This design was run with a modified .lib file in place of the original IHP SG13G2 PDK's. Gate delays, capacitances and power were changed (see the excerpt below), so these are not the results of the original IHP SG13G2. The PDK's .lef, .gds and wire RC files are unchanged.

--- config.mk ---
export PLATFORM = ihp-sg13g2
export DESIGN_NAME = bit_scan_unit
export DESIGN_NICKNAME = d
export VERILOG_FILES = /design/src/rtl/bit_scan_pkg.sv /design/src/rtl/bit_sel32.sv /design/src/rtl/bit_scan_unit.sv
export SDC_FILE = /design/constraint.sdc
export NUM_CORES = 1
export LEC_CHECK = 0
export BUFFER_PORTS_ARGS = -buffer_cell sg13g2_buf_4
export CAP_MARGIN = 10
export CORE_ASPECT_RATIO = 1.1
export CORE_MARGIN = 25
export CORE_UTILIZATION = 59
export DETAILED_ROUTE_END_ITERATION = 8
export LIB_FILES = /design/modified/sg13g2_stdcell_typ_1p20V_25C.lib
export PLACE_DENSITY = 0.82
export SETUP_SLACK_MARGIN = 0.3
export SLEW_MARGIN = 20
export SYNTH_ARGS = -nofsm -noshare
export SYNTH_HDL_FRONTEND = slang
export SYNTH_HIERARCHICAL = 1
export SYNTH_SLANG_ARGS = --single-unit
export TNS_END_PERCENT = 30
--- constraint.sdc ---
create_clock -name clk_i -period 3.25 [get_ports clk_i]
set_input_delay 0.65 -clock clk_i [delete_from_list [all_inputs] [get_ports clk_i]]
set_output_delay 0.65 -clock clk_i [all_outputs]
set_load 0.05 [all_outputs]
--- src/rtl/bit_scan_pkg.sv ---
// Shared constants, op/state encodings and scan-index helpers for the bit-scan engine.
// Combinational helpers only; no state.
package bit_scan_pkg;

  localparam int WIDTH = 32;
  localparam int IDX_W = 5;

  localparam logic [1:0] OP_POPCNT = 2'b00;
  localparam logic [1:0] OP_FFS    = 2'b01;
  localparam logic [1:0] OP_FLS    = 2'b10;
  localparam logic [1:0] OP_PARITY = 2'b11;

  localparam logic [IDX_W-1:0] IDX_MAX = 5'd31;

  typedef enum logic [1:0] {
    S_IDLE = 2'b00,
    S_SCAN = 2'b01,
    S_DONE = 2'b10
  } state_e;

  // FLS walks from the MSB down; every other op walks up from bit 0.
  function automatic logic [IDX_W-1:0] scan_first(input logic [1:0] op);
    return (op == OP_FLS) ? IDX_MAX : '0;
  endfunction

  function automatic logic [IDX_W-1:0] scan_last(input logic [1:0] op);
    return (op == OP_FLS) ? '0 : IDX_MAX;
  endfunction

endpackage

--- src/rtl/bit_sel32.sv ---
// Combinational 32:1 single-bit select; zero latency, no handshake.
module bit_sel32
  import bit_scan_pkg::*;
(
  input  logic [WIDTH-1:0] data_i,
  input  logic [IDX_W-1:0] sel_i,
  output logic             bit_o
);

  assign bit_o = data_i[sel_i];

endmodule

--- src/rtl/bit_scan_unit.sv ---
// Multi-cycle POPCNT/FFS/FLS/PARITY engine, one operand bit per cycle; start is ignored while busy.
// Fixed 32 scan cycles; define BIT_SCAN_EARLY_EXIT_EN to end FFS/FLS on the first set bit.
module bit_scan_unit
  import bit_scan_pkg::*;
(
  input  logic             clk_i,
  input  logic             rst_i,
  input  logic             start_i,
  input  logic [1:0]       op_i,
  input  logic [WIDTH-1:0] operand_i,
  output logic             busy_o,
  output logic             done_o,
  output logic [5:0]       result_o,
  output logic             found_o
);

  state_e           state_q;
  logic [1:0]       op_q;
  logic [WIDTH-1:0] operand_q;
  logic [IDX_W-1:0] idx_q, idx_d;
  logic [5:0]       cnt_q, cnt_d;
  logic             par_q, par_d;
  logic             hit_q, hit_d;
  logic [IDX_W-1:0] pos_q, pos_d;
  logic             busy_q, done_q, found_q;
  logic [5:0]       result_q, result_d;
  logic             last_d;
  logic             sel_bit;

  bit_sel32 u_bit_sel32 (
    .data_i (operand_q),
    .sel_i  (idx_q),
    .bit_o  (sel_bit)
  );

  // Next accumulator values include the bit under the index this cycle, so the
  // terminal step can write the final result directly.
  always_comb begin
    cnt_d  = cnt_q + {5'd0, sel_bit};
    par_d  = par_q ^ sel_bit;
    hit_d  = hit_q | sel_bit;
    pos_d  = (!hit_q && sel_bit) ? idx_q : pos_q;
    idx_d  = (op_q == OP_FLS) ? idx_q - 5'd1 : idx_q + 5'd1;
    last_d = (idx_q == scan_last(op_q));
`ifdef BIT_SCAN_EARLY_EXIT_EN
    if ((op_q == OP_FFS || op_q == OP_FLS) && sel_bit) begin
      last_d = 1'b1;
    end
`endif
    case (op_q)
      OP_POPCNT: result_d = cnt_d;
      OP_PARITY: result_d = {5'd0, par_d};
      default:   result_d = hit_d ? {1'b0, pos_d} : 6'd0;
    endcase
  end

  always_ff @(posedge clk_i) begin
    if (rst_i) begin
      state_q   <= S_IDLE;
      op_q      <= OP_POPCNT;
      operand_q <= '0;
      idx_q     <= '0;
      cnt_q     <= '0;
      par_q     <= 1'b0;
      hit_q     <= 1'b0;
      pos_q     <= '0;
      busy_q    <= 1'b0;
      done_q    <= 1'b0;
      result_q  <= '0;
      found_q   <= 1'b0;
    end else begin
      case (state_q)
        S_SCAN: begin
          cnt_q <= cnt_d;
          par_q <= par_d;
          hit_q <= hit_d;
          pos_q <= pos_d;
          if (last_d) begin
            state_q  <= S_DONE;
            busy_q   <= 1'b0;
            done_q   <= 1'b1;
            result_q <= result_d;
            found_q  <= hit_d;
          end else begin
            idx_q <= idx_d;
          end
        end
        default: begin
          // IDLE and DONE both accept a new start; DONE always pulses exactly once.
          done_q <= 1'b0;
          if (start_i) begin
            state_q   <= S_SCAN;
            busy_q    <= 1'b1;
            op_q      <= op_i;
            operand_q <= operand_i;
            idx_q     <= scan_first(op_i);
            cnt_q     <= '0;
            par_q     <= 1'b0;
            hit_q     <= 1'b0;
            pos_q     <= '0;
          end else begin
            state_q <= S_IDLE;
          end
        end
      endcase
    end
  end

  assign busy_o   = busy_q;
  assign done_o   = done_q;
  assign result_o = result_q;
  assign found_o  = found_q;

endmodule

--- ihp-sg13g2_excerpts/config.mk ---
# Some lines of ihp-sg13g2/config.mk
# The design's config.mk overrides what is set with ?=.
export DONT_USE_CELLS += \
sg13g2_lgcp_1 \
sg13g2_sighold \
sg13g2_slgcp_1 \
sg13g2_dfrbp_2
export CORE_MARGIN ?= 17.5
export PLACE_DENSITY ?= 0.65
export MIN_ROUTING_LAYER    ?= Metal2
export MAX_ROUTING_LAYER    ?= Metal5
--- ihp-sg13g2_excerpts/tech.lef ---
# Some lines of ihp-sg13g2/lef/sg13g2_tech.lef
LAYER Metal1
  TYPE ROUTING ;
  DIRECTION HORIZONTAL ;
  PITCH 0.42 ;
  WIDTH 0.16 ;
END Metal1
LAYER Metal2
  TYPE ROUTING ;
  DIRECTION VERTICAL ;
  PITCH 0.48 ;
  WIDTH 0.20 ;
END Metal2
LAYER Metal3
  TYPE ROUTING ;
  DIRECTION HORIZONTAL ;
  PITCH 0.42 ;
  WIDTH 0.20 ;
END Metal3
LAYER Metal4
  TYPE ROUTING ;
  DIRECTION VERTICAL ;
  PITCH 0.48 ;
  WIDTH 0.20 ;
END Metal4
LAYER Metal5
  TYPE ROUTING ;
  DIRECTION HORIZONTAL ;
  PITCH 0.42 ;
  WIDTH 0.20 ;
END Metal5
# Some lines of ihp-sg13g2/lef/sg13g2_stdcell.lef
SITE CoreSite
  CLASS CORE ;
  SIZE 0.48 BY 3.78 ;
END CoreSite
--- ihp-sg13g2_excerpts/setRC.tcl ---
# Some lines of ihp-sg13g2/setRC.tcl
# Resistance in kohm and capacitance in pF, per um of wire. Final timing uses extracted values instead.
set_layer_rc -layer Metal2 -resistance 2.53519E-03 -capacitance 1.69121E-04
set_layer_rc -layer Metal3 -resistance 1.54329E-03 -capacitance 1.82832E-04
set_layer_rc -layer Metal4 -resistance 6.31424E-04 -capacitance 1.66454E-04
set_layer_rc -layer Metal5 -resistance 6.84051E-04 -capacitance 8.57431E-05
set_wire_rc -signal -resistance 2.07259E-03 -capacitance 1.73072E-04
set_wire_rc -clock -resistance 2.48603E-03 -capacitance 1.44812E-04
--- ihp-sg13g2_excerpts/modified/cells.lib ---
/* modified .lib: these are not the original PDK's values */
/* An excerpt, not the whole library; the values are the modified ones that the flow read. It holds,
   for a selection of cell families, the type with the most total area after synthesis. It also
   covers part of the worst setup path after synthesis. Delay tables are given for some arcs of that
   path, cut to the rows and columns near its slews and loads. Of an arc's conditions, only those
   that set its delay on the path are kept. The other tables are samples, cut to their first index
   points. Everything else is left out. */
/* /design/modified/sg13g2_stdcell_typ_1p20V_25C.lib (modified) */
library (sg13g2_stdcell_typ_1p20V_25C) {
  delay_model : table_lookup;
  capacitive_load_unit (1,pf);
  leakage_power_unit : "1pW";
  time_unit : "1ns";
  voltage_unit : "1V";
  nom_voltage : 1.2;
  power_lut_template (POWER_7x7ds1) {
    variable_1 : input_transition_time;
    variable_2 : total_output_net_capacitance;
  }
  lu_table_template (TIMING_DELAY_7x7ds1) {
    variable_1 : input_net_transition;
    variable_2 : total_output_net_capacitance;
  }
  power_lut_template (passive_POWER_7x1ds1) {
    variable_1 : input_transition_time;
  }
  cell (sg13g2_a21oi_1) {
    area : 9.072;
    cell_leakage_power : 88.1473;
    pin (Y) {
      direction : "output";
      function : "!((A1*A2)+B1)";
      timing () {
        related_pin : "A2";
        timing_sense : negative_unate;
        timing_type : combinational;
        cell_rise (TIMING_DELAY_7x7ds1) {
          index_1 ("0.0966, 0.174");
          index_2 ("0.001, 0.0234");
          values ( \
            "0.116374, 0.307492", \
            "0.14019, 0.346466" \
          );
        }
      }
      internal_power () {
        related_pin : "B1";
        rise_power (POWER_7x7ds1) {
          index_1 ("0.0186, 0.0966, 0.174");
          index_2 ("0.001, 0.0234");
          values ( \
            "0.00182997, 0.00219508", \
            "0.00178146, 0.00199201", \
            "0.00190712, 0.00192954" \
          );
        }
      }
    }
    pin (A1) {
      direction : "input";
      capacitance : 0.00280295;
      rise_capacitance : 0.00277691;
      fall_capacitance : 0.00282899;
    }
    pin (A2) {
      direction : "input";
      capacitance : 0.00283603;
      rise_capacitance : 0.00287911;
      fall_capacitance : 0.00279294;
    }
    pin (B1) {
      direction : "input";
      capacitance : 0.00267681;
      rise_capacitance : 0.00274238;
      fall_capacitance : 0.00261124;
    }
  }
  cell (sg13g2_and3_1) {
    area : 12.7008;
    cell_leakage_power : 114.396;
    pin (X) {
      direction : "output";
      function : "(A*B*C)";
    }
    pin (A) {
      direction : "input";
      capacitance : 0.00349929;
      rise_capacitance : 0.00348947;
      fall_capacitance : 0.00350911;
    }
    pin (B) {
      direction : "input";
      capacitance : 0.00346989;
      rise_capacitance : 0.00352801;
      fall_capacitance : 0.00341176;
    }
    pin (C) {
      direction : "input";
      capacitance : 0.00348102;
      rise_capacitance : 0.00355572;
      fall_capacitance : 0.00340632;
    }
  }
  cell (sg13g2_and4_1) {
    area : 14.5152;
    pin (X) {
      direction : "output";
      function : "(A*B*C*D)";
      timing () {
        related_pin : "D";
        timing_sense : positive_unate;
        timing_type : combinational;
        cell_rise (TIMING_DELAY_7x7ds1) {
          index_1 ("0.0966, 0.174");
          index_2 ("0.001, 0.0234, 0.039");
          values ( \
            "0.204495, 0.306035, 0.361423", \
            "0.229539, 0.332355, 0.387729" \
          );
        }
      }
    }
    pin (A) {
      direction : "input";
      capacitance : 0.00327028;
      rise_capacitance : 0.00325183;
      fall_capacitance : 0.00328873;
    }
    pin (B) {
      direction : "input";
      capacitance : 0.00344419;
      rise_capacitance : 0.00349176;
      fall_capacitance : 0.00339661;
    }
    pin (C) {
      direction : "input";
      capacitance : 0.00343784;
      rise_capacitance : 0.00349826;
      fall_capacitance : 0.00337743;
    }
    pin (D) {
      direction : "input";
      capacitance : 0.00344883;
      rise_capacitance : 0.00352227;
      fall_capacitance : 0.00337537;
    }
  }
  cell (sg13g2_buf_1) {
    area : 7.2576;
    cell_leakage_power : 146.722;
    pin (X) {
      direction : "output";
      function : "A";
    }
    pin (A) {
      direction : "input";
      capacitance : 0.00233129;
      rise_capacitance : 0.00236151;
      fall_capacitance : 0.00230107;
    }
  }
  cell (sg13g2_buf_16) {
    area : 45.36;
    pin (X) {
      direction : "output";
      function : "A";
      timing () {
        related_pin : "A";
        timing_sense : positive_unate;
        timing_type : combinational;
        cell_rise (TIMING_DELAY_7x7ds1) {
          index_1 ("0.0186, 0.0966, 0.174, 0.3294, 0.6408");
          index_2 ("0.001, 0.3744");
          values ( \
            "0.0822753, 0.191015", \
            "0.137607, 0.248101", \
            "0.173498, 0.286956", \
            "0.225692, 0.345407", \
            "0.297425, 0.432184" \
          );
        }
      }
    }
    pin (A) {
      direction : "input";
      capacitance : 0.0175614;
      rise_capacitance : 0.0178559;
      fall_capacitance : 0.0172669;
    }
  }
  cell (sg13g2_dfrbpq_1) {
    area : 48.9888;
    cell_leakage_power : 408.413;
    pin (Q) {
      direction : "output";
      function : "IQ";
      timing () {
        related_pin : "CLK";
        timing_sense : non_unate;
        timing_type : rising_edge;
        cell_rise (TIMING_DELAY_7x7ds1) {
          index_1 ("0.0186, 0.0966");
          index_2 ("0.001, 0.0234, 0.039");
          values ( \
            "0.217274, 0.307963, 0.368172", \
            "0.269497, 0.360986, 0.421356" \
          );
        }
      }
    }
    pin (CLK) {
      direction : "input";
      capacitance : 0.00293586;
      rise_capacitance : 0.00314751;
      fall_capacitance : 0.00268893;
      internal_power () {
        rise_power (passive_POWER_7x1ds1) {
          index_1 ("0.0186, 0.0966, 0.174");
          values ( \
            "0.00784323, 0.00756895, 0.0075877" \
          );
        }
      }
    }
    pin (D) {
      direction : "input";
      capacitance : 0.0015048;
      rise_capacitance : 0.0014941;
      fall_capacitance : 0.0015155;
    }
    pin (RESET_B) {
      direction : "input";
      capacitance : 0.00539186;
      rise_capacitance : 0.00540239;
      fall_capacitance : 0.00538308;
    }
    ff (IQ,IQN) {
      clear : "RESET_B'";
      clocked_on : "CLK";
      next_state : "D";
    }
  }
  cell (sg13g2_inv_1) {
    area : 5.4432;
    cell_leakage_power : 61.7431;
    pin (Y) {
      direction : "output";
      function : "!(A)";
      timing () {
        related_pin : "A";
        timing_sense : negative_unate;
        timing_type : combinational;
        cell_rise (TIMING_DELAY_7x7ds1) {
          index_1 ("0.0186, 0.0966");
          index_2 ("0.001, 0.0234, 0.039");
          values ( \
            "0.0242663, 0.100178, 0.151202", \
            "0.0470034, 0.150307, 0.203364" \
          );
        }
      }
    }
    pin (A) {
      direction : "input";
      capacitance : 0.00398576;
      rise_capacitance : 0.00405769;
      fall_capacitance : 0.00391384;
    }
  }
  cell (sg13g2_mux2_2) {
    area : 19.9584;
    cell_leakage_power : 315.478;
    pin (X) {
      direction : "output";
      function : "(!S*A0)+(S*A1)";
      timing () {
        related_pin : "S";
        timing_sense : positive_unate;
        timing_type : combinational;
        when : "(!A0 * A1)";
        cell_rise (TIMING_DELAY_7x7ds1) {
          index_1 ("0.0186, 0.0966");
          index_2 ("0.001, 0.0468");
          values ( \
            "0.0908663, 0.166982", \
            "0.124488, 0.201171" \
          );
        }
      }
    }
    pin (A0) {
      direction : "input";
      capacitance : 0.00260576;
      rise_capacitance : 0.00264286;
      fall_capacitance : 0.00256864;
    }
    pin (A1) {
      direction : "input";
      capacitance : 0.00270275;
      rise_capacitance : 0.00273999;
      fall_capacitance : 0.00266552;
    }
    pin (S) {
      direction : "input";
      capacitance : 0.00473965;
      rise_capacitance : 0.00478328;
      fall_capacitance : 0.004696;
    }
  }
  cell (sg13g2_nand2_1) {
    area : 7.2576;
    cell_leakage_power : 93.4324;
    pin (Y) {
      direction : "output";
      function : "!(A*B)";
      internal_power () {
        related_pin : "B";
        rise_power (POWER_7x7ds1) {
          index_1 ("0.0186, 0.0966, 0.174");
          index_2 ("0.001, 0.0234, 0.039");
          values ( \
            "0.00117007, 0.00125857, 0.00124377", \
            "0.00107857, 0.00117692, 0.00118003", \
            "0.00114835, 0.00113993, 0.00116218" \
          );
        }
      }
    }
    pin (A) {
      direction : "input";
      capacitance : 0.00337654;
      rise_capacitance : 0.00342534;
      fall_capacitance : 0.00332774;
    }
    pin (B) {
      direction : "input";
      capacitance : 0.0034844;
      rise_capacitance : 0.00362236;
      fall_capacitance : 0.00334643;
    }
  }
  cell (sg13g2_nand3_1) {
    area : 9.072;
    pin (Y) {
      direction : "output";
      function : "!(A*B*C)";
      timing () {
        related_pin : "C";
        timing_sense : negative_unate;
        timing_type : combinational;
        cell_fall (TIMING_DELAY_7x7ds1) {
          index_1 ("0.0186, 0.0966");
          index_2 ("0.001, 0.0234");
          values ( \
            "0.0685813, 0.231016", \
            "0.0994715, 0.268516" \
          );
        }
      }
    }
    pin (A) {
      direction : "input";
      capacitance : 0.00336933;
      rise_capacitance : 0.00341142;
      fall_capacitance : 0.00332725;
    }
    pin (B) {
      direction : "input";
      capacitance : 0.0035211;
      rise_capacitance : 0.00364444;
      fall_capacitance : 0.00339776;
    }
    pin (C) {
      direction : "input";
      capacitance : 0.00348563;
      rise_capacitance : 0.00362729;
      fall_capacitance : 0.00334397;
    }
  }
  cell (sg13g2_nor2_1) {
    area : 7.2576;
    cell_leakage_power : 121.898;
    pin (Y) {
      direction : "output";
      function : "!(A+B)";
    }
    pin (A) {
      direction : "input";
      capacitance : 0.00386166;
      rise_capacitance : 0.00382547;
      fall_capacitance : 0.00389786;
    }
    pin (B) {
      direction : "input";
      capacitance : 0.00370721;
      rise_capacitance : 0.00380082;
      fall_capacitance : 0.00361358;
    }
  }
  cell (sg13g2_nor2_2) {
    area : 10.8864;
    pin (Y) {
      direction : "output";
      function : "!(A+B)";
      timing () {
        related_pin : "B";
        timing_sense : negative_unate;
        timing_type : combinational;
        cell_fall (TIMING_DELAY_7x7ds1) {
          index_1 ("0.0186, 0.0966, 0.174");
          index_2 ("0.001, 0.0234");
          values ( \
            "0.0258818, 0.0623696", \
            "0.0506096, 0.114035", \
            "0.0636422, 0.147852" \
          );
        }
      }
    }
    pin (A) {
      direction : "input";
      capacitance : 0.00737022;
      rise_capacitance : 0.00731215;
      fall_capacitance : 0.00742828;
    }
    pin (B) {
      direction : "input";
      capacitance : 0.00711749;
      rise_capacitance : 0.00730392;
      fall_capacitance : 0.00693104;
    }
  }
  cell (sg13g2_o21ai_1) {
    area : 9.072;
    cell_leakage_power : 119.042;
    pin (Y) {
      direction : "output";
      function : "!((A1+A2)*B1)";
      timing () {
        related_pin : "A1";
        timing_sense : negative_unate;
        timing_type : combinational;
        cell_rise (TIMING_DELAY_7x7ds1) {
          index_1 ("0.0186, 0.0966");
          index_2 ("0.001, 0.0234");
          values ( \
            "0.0935781, 0.313078", \
            "0.133488, 0.358445" \
          );
        }
      }
    }
    pin (A1) {
      direction : "input";
      capacitance : 0.00431558;
      rise_capacitance : 0.00443415;
      fall_capacitance : 0.00419702;
    }
    pin (A2) {
      direction : "input";
      capacitance : 0.00427597;
      rise_capacitance : 0.00451525;
      fall_capacitance : 0.00403668;
    }
    pin (B1) {
      direction : "input";
      capacitance : 0.00410833;
      rise_capacitance : 0.00422351;
      fall_capacitance : 0.00399314;
    }
  }
  cell (sg13g2_or2_1) {
    area : 9.072;
    cell_leakage_power : 167.747;
    pin (X) {
      direction : "output";
      function : "(A+B)";
    }
    pin (A) {
      direction : "input";
      capacitance : 0.00293781;
      rise_capacitance : 0.00292657;
      fall_capacitance : 0.00294905;
    }
    pin (B) {
      direction : "input";
      capacitance : 0.00273357;
      rise_capacitance : 0.00279526;
      fall_capacitance : 0.00267187;
    }
  }
  cell (sg13g2_or4_1) {
    area : 14.5152;
    pin (X) {
      direction : "output";
      function : "(A+B+C+D)";
      timing () {
        related_pin : "B";
        timing_sense : positive_unate;
        timing_type : combinational;
        cell_rise (TIMING_DELAY_7x7ds1) {
          index_1 ("0.0966, 0.174, 0.3294");
          index_2 ("0.001, 0.0234");
          values ( \
            "0.13948, 0.228001", \
            "0.176033, 0.266091", \
            "0.229218, 0.322648" \
          );
        }
      }
    }
    pin (A) {
      direction : "input";
      capacitance : 0.00307954;
      rise_capacitance : 0.00309521;
      fall_capacitance : 0.00306387;
    }
    pin (B) {
      direction : "input";
      capacitance : 0.00297161;
      rise_capacitance : 0.00301338;
      fall_capacitance : 0.00292985;
    }
    pin (C) {
      direction : "input";
      capacitance : 0.00293262;
      rise_capacitance : 0.00299329;
      fall_capacitance : 0.00287197;
    }
    pin (D) {
      direction : "input";
      capacitance : 0.00283493;
      rise_capacitance : 0.00295902;
      fall_capacitance : 0.00271083;
    }
  }
  cell (sg13g2_tiehi) {
    area : 7.2576;
    cell_leakage_power : 66.776;
    pin (L_HI) {
      direction : "output";
      function : "1";
    }
  }
  cell (sg13g2_xor2_1) {
    area : 14.5152;
    cell_leakage_power : 175.576;
    pin (X) {
      direction : "output";
      function : "(A^B)";
      timing () {
        related_pin : "B";
        timing_sense : positive_unate;
        timing_type : combinational;
        when : "!A";
        cell_rise (TIMING_DELAY_7x7ds1) {
          index_1 ("0.0186, 0.0966");
          index_2 ("0.001, 0.0234, 0.039");
          values ( \
            "0.0771046, 0.209447, 0.300984", \
            "0.109361, 0.243941, 0.336253" \
          );
        }
      }
    }
    pin (A) {
      direction : "input";
      capacitance : 0.0074114;
      rise_capacitance : 0.00749961;
      fall_capacitance : 0.00732318;
    }
    pin (B) {
      direction : "input";
      capacitance : 0.00662494;
      rise_capacitance : 0.00672963;
      fall_capacitance : 0.00652024;
    }
  }
}
The following results are with the modified .lib, not the original.
**The excerpt's cells in the synthesized netlist**

Instances and area:

| cell | count | total area (sq um) |
|---|---|---|
| dfrbpq_1 | 63 | 3,086.3 |
| nand2_1 | 90 | 653.2 |
| a21oi_1 | 54 | 489.9 |
| nor2_1 | 36 | 261.3 |
| mux2_2 | 12 | 239.5 |
| buf_1 | 21 | 152.4 |
| buf_16 | 3 | 136.1 |
| o21ai_1 | 15 | 136.1 |
| nand3_1 | 12 | 108.9 |
| xor2_1 | 5 | 72.6 |
| inv_1 | 9 | 49.0 |
| or2_1 | 5 | 45.4 |
| and3_1 | 3 | 38.1 |
| and4_1 | 2 | 29.0 |
| nor2_2 | 2 | 21.8 |
| or4_1 | 1 | 14.5 |
| tiehi | 1 | 7.3 |
| other types (20) | 85 | 1,017.5 |
| all cells | 419 | 6,558.7 |

**Cell delays on the worst setup path before layout**

No wires, ideal clock.

- Path type: reg-to-reg
- Clock arrival at the launching flip-flop: 0.0000 ns

Arcs:

| cell | timing arc | edges | slew at the input (ns) | fanout | load capacitance (pF) | arc delay (ns) |
|---|---|---|---|---|---|---|
| dfrbpq_1 | CLK to Q | rise to rise | 0.0000 | 6 | 0.0384 | 0.3532 |
| buf_16 | A to X | rise to rise | 0.2269 | 7 | 0.0466 | 0.2054 |
| buf_16 | A to X | rise to rise | 0.0516 | 10 | 0.0479 | 0.1194 |
| mux2_2 | S to X | rise to rise | 0.0401 | 1 | 0.0073 | 0.1106 |
| nor2_2 | B to Y | rise to fall | 0.0374 | 1 | 0.0038 | 0.0373 |
| nor4_1 | B to Y | fall to rise | 0.0496 | 1 | 0.0030 | 0.1899 |
| or4_1 | B to X | rise to rise | 0.1549 | 1 | 0.0027 | 0.1740 |
| buf_2 | A to X | rise to rise | 0.0376 | 10 | 0.0354 | 0.1735 |
| and4_1 | D to X | rise to rise | 0.1208 | 5 | 0.0213 | 0.3047 |
| and3_1 | C to X | rise to rise | 0.1336 | 3 | 0.0141 | 0.2279 |
| xor2_1 | B to X | rise to rise | 0.0927 | 1 | 0.0036 | 0.1235 |
| nand3_1 | C to Y | rise to fall | 0.0650 | 1 | 0.0028 | 0.1003 |
| a21oi_1 | A2 to Y | fall to rise | 0.1136 | 1 | 0.0015 | 0.1259 |

- Data arrival time: 2.2456 ns
- Required time: 3.0606 ns
- Path slack: 0.8150 ns

The following results are with the modified .lib, not the original.
==> run_results.csv <==
group,metric,value,unit
sta,setup_viol,0,
route,dr.pass1.iters,4,
route,ant_nets,0,
global_routing,gr-max-usage-layer,"Metal2",
sta,post-route-period-util,0.813,
run,cap_viol_max_count,0,
clocking,cts.sinks,63,
clocking,root_buffer,"buf_4",
yosys,synthCells,419,
place,place_congestion,0.480,
clocking,clk_path_buf_depth,2,
clocking,htree_levels,4,
sta,tns,0,ns
route,wire_per_inst,22.7,µm
sta,finalHoldViolations,0,
global_routing,grt_usage,0.0762,
run_status,status,"complete, but fails checks",
clocking,clk_transition_reported_paths,0.05,ns
yosys,ys.flop_type,"dfrbpq_1",
worst_hold_path,hp-class,"primary input to register",
yosys,ys_warn_count,4,
sta,drv_fanout,1,
route,drt_first_iter_violations,187,
clocking,cts_setup_buffers,0,
place,hpwlAfterDp,10.0,mm
global_routing,antenna_found_initial,0,
sta,rsz0062_at_grt,"no",
floorplan,pin_count,46,
sta,finalClockSkew,0.00574,ns
sta,drv_slew,0,
power_and_ir_drop,p_leak,229,nW
cells_and_area,syn2layout_area_growth,22.4,%
power_and_ir_drop,power.density,195,nW/µm²
floorplan,start_util,0.621,
worst_setup_path,critical_path.max_stage_delay,0.38,ns
global_routing,grt_pass1_wl,20.7,mm
route,dr_total_vias,3271,
sta,layout_min_cycle_time,2.64,ns
global_routing,grt.metal2_usage,0.205,
clocking,cts_made_buffers,17,
worst_setup_path,critPathCaptureType,"register",
cells_and_area,diodes,0,
floorplan,die-height,161,µm
sta,max_freq,0.379,GHz
worst_setup_path,reg2reg_depth,10,
floorplan,rows,28,
yosys,syn-cell-area,6560,µm²
cells_and_area,layout-drive-gt1-share,0.149,
clocking,clock_latency,0.53,ns
global_routing,grt-ovfl-total,0,
sta,tightest_slew,0.644,ns
global_routing,use_metal4,0.00428,
route,wl,12.7,mm
clocking,cts_tree,"built",
power_and_ir_drop,total_power,1.56,mW
floorplan,core_area,10600,µm²
yosys,avgSynthCellArea,15.7,µm²
cells_and_area,nNetsFinal,596,
worst_setup_path,crit_slowest_cell,"dfrbpq_1",
global_routing,grt_max_degree,17,
floorplan,tap_cells,0,
global_routing,grt_use_metal3,0.106,
worst_hold_path,holdPathStages,3,
floorplan,die-area,24200,µm²
worst_setup_path,start_kind,"register",
floorplan,fp.dieW,151,µm
worst_setup_path,critPathKind,"register to register",
yosys,synth_cell_types,37,
worst_setup_path,crit_arrival,2.97,ns
yosys,ys_seq_area_frac,0.471,
worst_setup_path,crit_required,3.58,ns
run_status,violations,"max-fanout violations",
place,portBuffers,45,
clocking,cts_resized,0,
route,drt-vias-per-instance,5.86,
power_and_ir_drop,peakVddDrop,2.85,mV
clocking,cts_hold_buffers,0,
worst_setup_path,critPathMaxFanout,7,
sta,maxSlewHeadroom,0.743,
yosys,synth-seq-cells,63,
worst_setup_path,crit_path_cell_trace,"buf_1 > mux2_1 > nor2_1 > nor4_1 > or4_1 > buf_1 > nand2_1 > nor2_1 > nand2_1 > a21oi_1",
route,route.detailed.drc,0,
global_routing,grt_pass1_vias,3219,
==> Yosys cell counts, drive strengths merged (5+ instances only) <==
| library cell | instances | share of area |
|---|---|---|
| nand4 | 5 | 0.0083 |
| xor2 | 5 | 0.011 |
| nor3 | 14 | 0.019 |
| a21oi | 55 | 0.077 |
| buf | 28 | 0.053 |
| nor4 | 8 | 0.015 |
| nand2 | 90 | 0.10 |
| inv | 9 | 0.0075 |
| or2 | 5 | 0.0069 |
| mux2 | 21 | 0.061 |
| nor2 | 38 | 0.043 |
| nand3 | 12 | 0.017 |
| nand2b | 7 | 0.0097 |
| a22oi | 10 | 0.017 |
| dfrbpq | 63 | 0.47 |
| o21ai | 15 | 0.021 |
| a221oi | 5 | 0.011 |
| nor2b | 8 | 0.012 |
==> cells by family (layout without fill, tap and decap cells) <==
group / after synthesis / count (layout) / synth area share
simple gates: 200 / 200 / 0.256
compound gates: 89 / 89 / 0.133
flops: 63 / 63 / 0.471
buf+inv: 37 / 114 / 0.0600
mux: 21 / 21 / 0.0614
xor+xnor: 8 / 8 / 0.0177
other cells: 1 / 63 / 0.00111
==> placed cells by master, fill, tap and decap left out, drive strengths merged <==
master,synthesis,layout
nor2b,8,8
buf,28,105
nor4,8,8
xnor2,3,3
tiehi,1,63
a21oi,55,55
nand3,12,12
and3,3,3
a21o,4,4
and2,2,2
nor2,38,38
nand2b,7,7
a221oi,5,5
and4,4,4
inv,9,9
nand2,90,90
or4,1,1
or3,1,1
dfrbpq,63,63
nand3b,2,2
or2,5,5
nor3,14,14
xor2,5,5
a22oi,10,10
o21ai,15,15
mux2,21,21
nand4,5,5
==> worst paths after layout <==
check | startpoint | to | slack, ns
worst max-delay path | idx_q[0]$_SDFFE_PP0P_ | pos_q[3]$_SDFFE_PP0P_ | 0.61
worst min-delay path | operand_i[27] | operand_q[27]$_SDFFE_PP0P_ | 0.36
worst max register to register | idx_q[0]$_SDFFE_PP0P_ | pos_q[3]$_SDFFE_PP0P_ | 0.61
worst min register to register | operand_q[19]$_SDFFE_PP0P_ | operand_q[19]$_SDFFE_PP0P_ | 0.44
==> sequential cells by signal (all words and copies together) (netlist names) <==
| name | count |
|---|---|
| par_q | 1 |
| hit_q | 1 |
| idx_q | 5 |
| state_q | 2 |
| operand_q | 32 |
| cnt_q | 6 |
| pos_q | 5 |
| result_o | 6 |
| found_o | 1 |
| op_q | 2 |
| done_o | 1 |
| busy_o | 1 |
==> critical path, delay by kind of cell (launching register included) <==
| kind | cells | cell delay (ns) |
|---|---|---|
| DFF | 1 | 0.38 |
| and+or+nand+nor | 6 | 1.27 |
| muxes | 1 | 0.14 |
| AOI/OAI and AO/OA | 1 | 0.12 |
| buffers and inverters | 2 | 0.52 |
==> cell type report <==
class | count | area, µm²
fillers | 475 | 2540
clock buffers | 18 | 401
inverters | 9 | 49.0
repair buffers | 87 | 960
multi-input cells | 318 | 3070
tie cells | 63 | 457
flip-flops and latches | 63 | 3090
==> through the flow <==
step / utilization / setup WS [ns] / cell area (µm²) / std cells / hold WS, ns
6_report: 0.759 / 0.608 / 8030 / 558 / 0.363
5_1_grt: 0.759 / 0.341 / 8030 / 558 / 0.313
4_1_cts: 0.759 / 0.523 / 8020 / 558 / 0.349
3_5_place_dp: 0.721 / 0.532 / 7620 / 540 / 0.419
3_3_place_gp: 0.721 / 0.682 / 7620 / 540 / 0.412
2_1_floorplan: - / 0.815 / 7010 / 481 / 0.394
==> power by group <==
group,switching (mW),total (mW),internal [mW]
clock,0.221,0.568,0.347
combinational,0.124,0.203,0.0791
sequential,0.0200,0.792,0.772
total,0.365,1.56,1.20
==> metal layers <==
layer   wire (µm)  share of wire
Metal5         15         0.0012
Metal4        808          0.064
Metal3       4840           0.38
Metal2       7020           0.55
(Power assumes the default switching activity.)
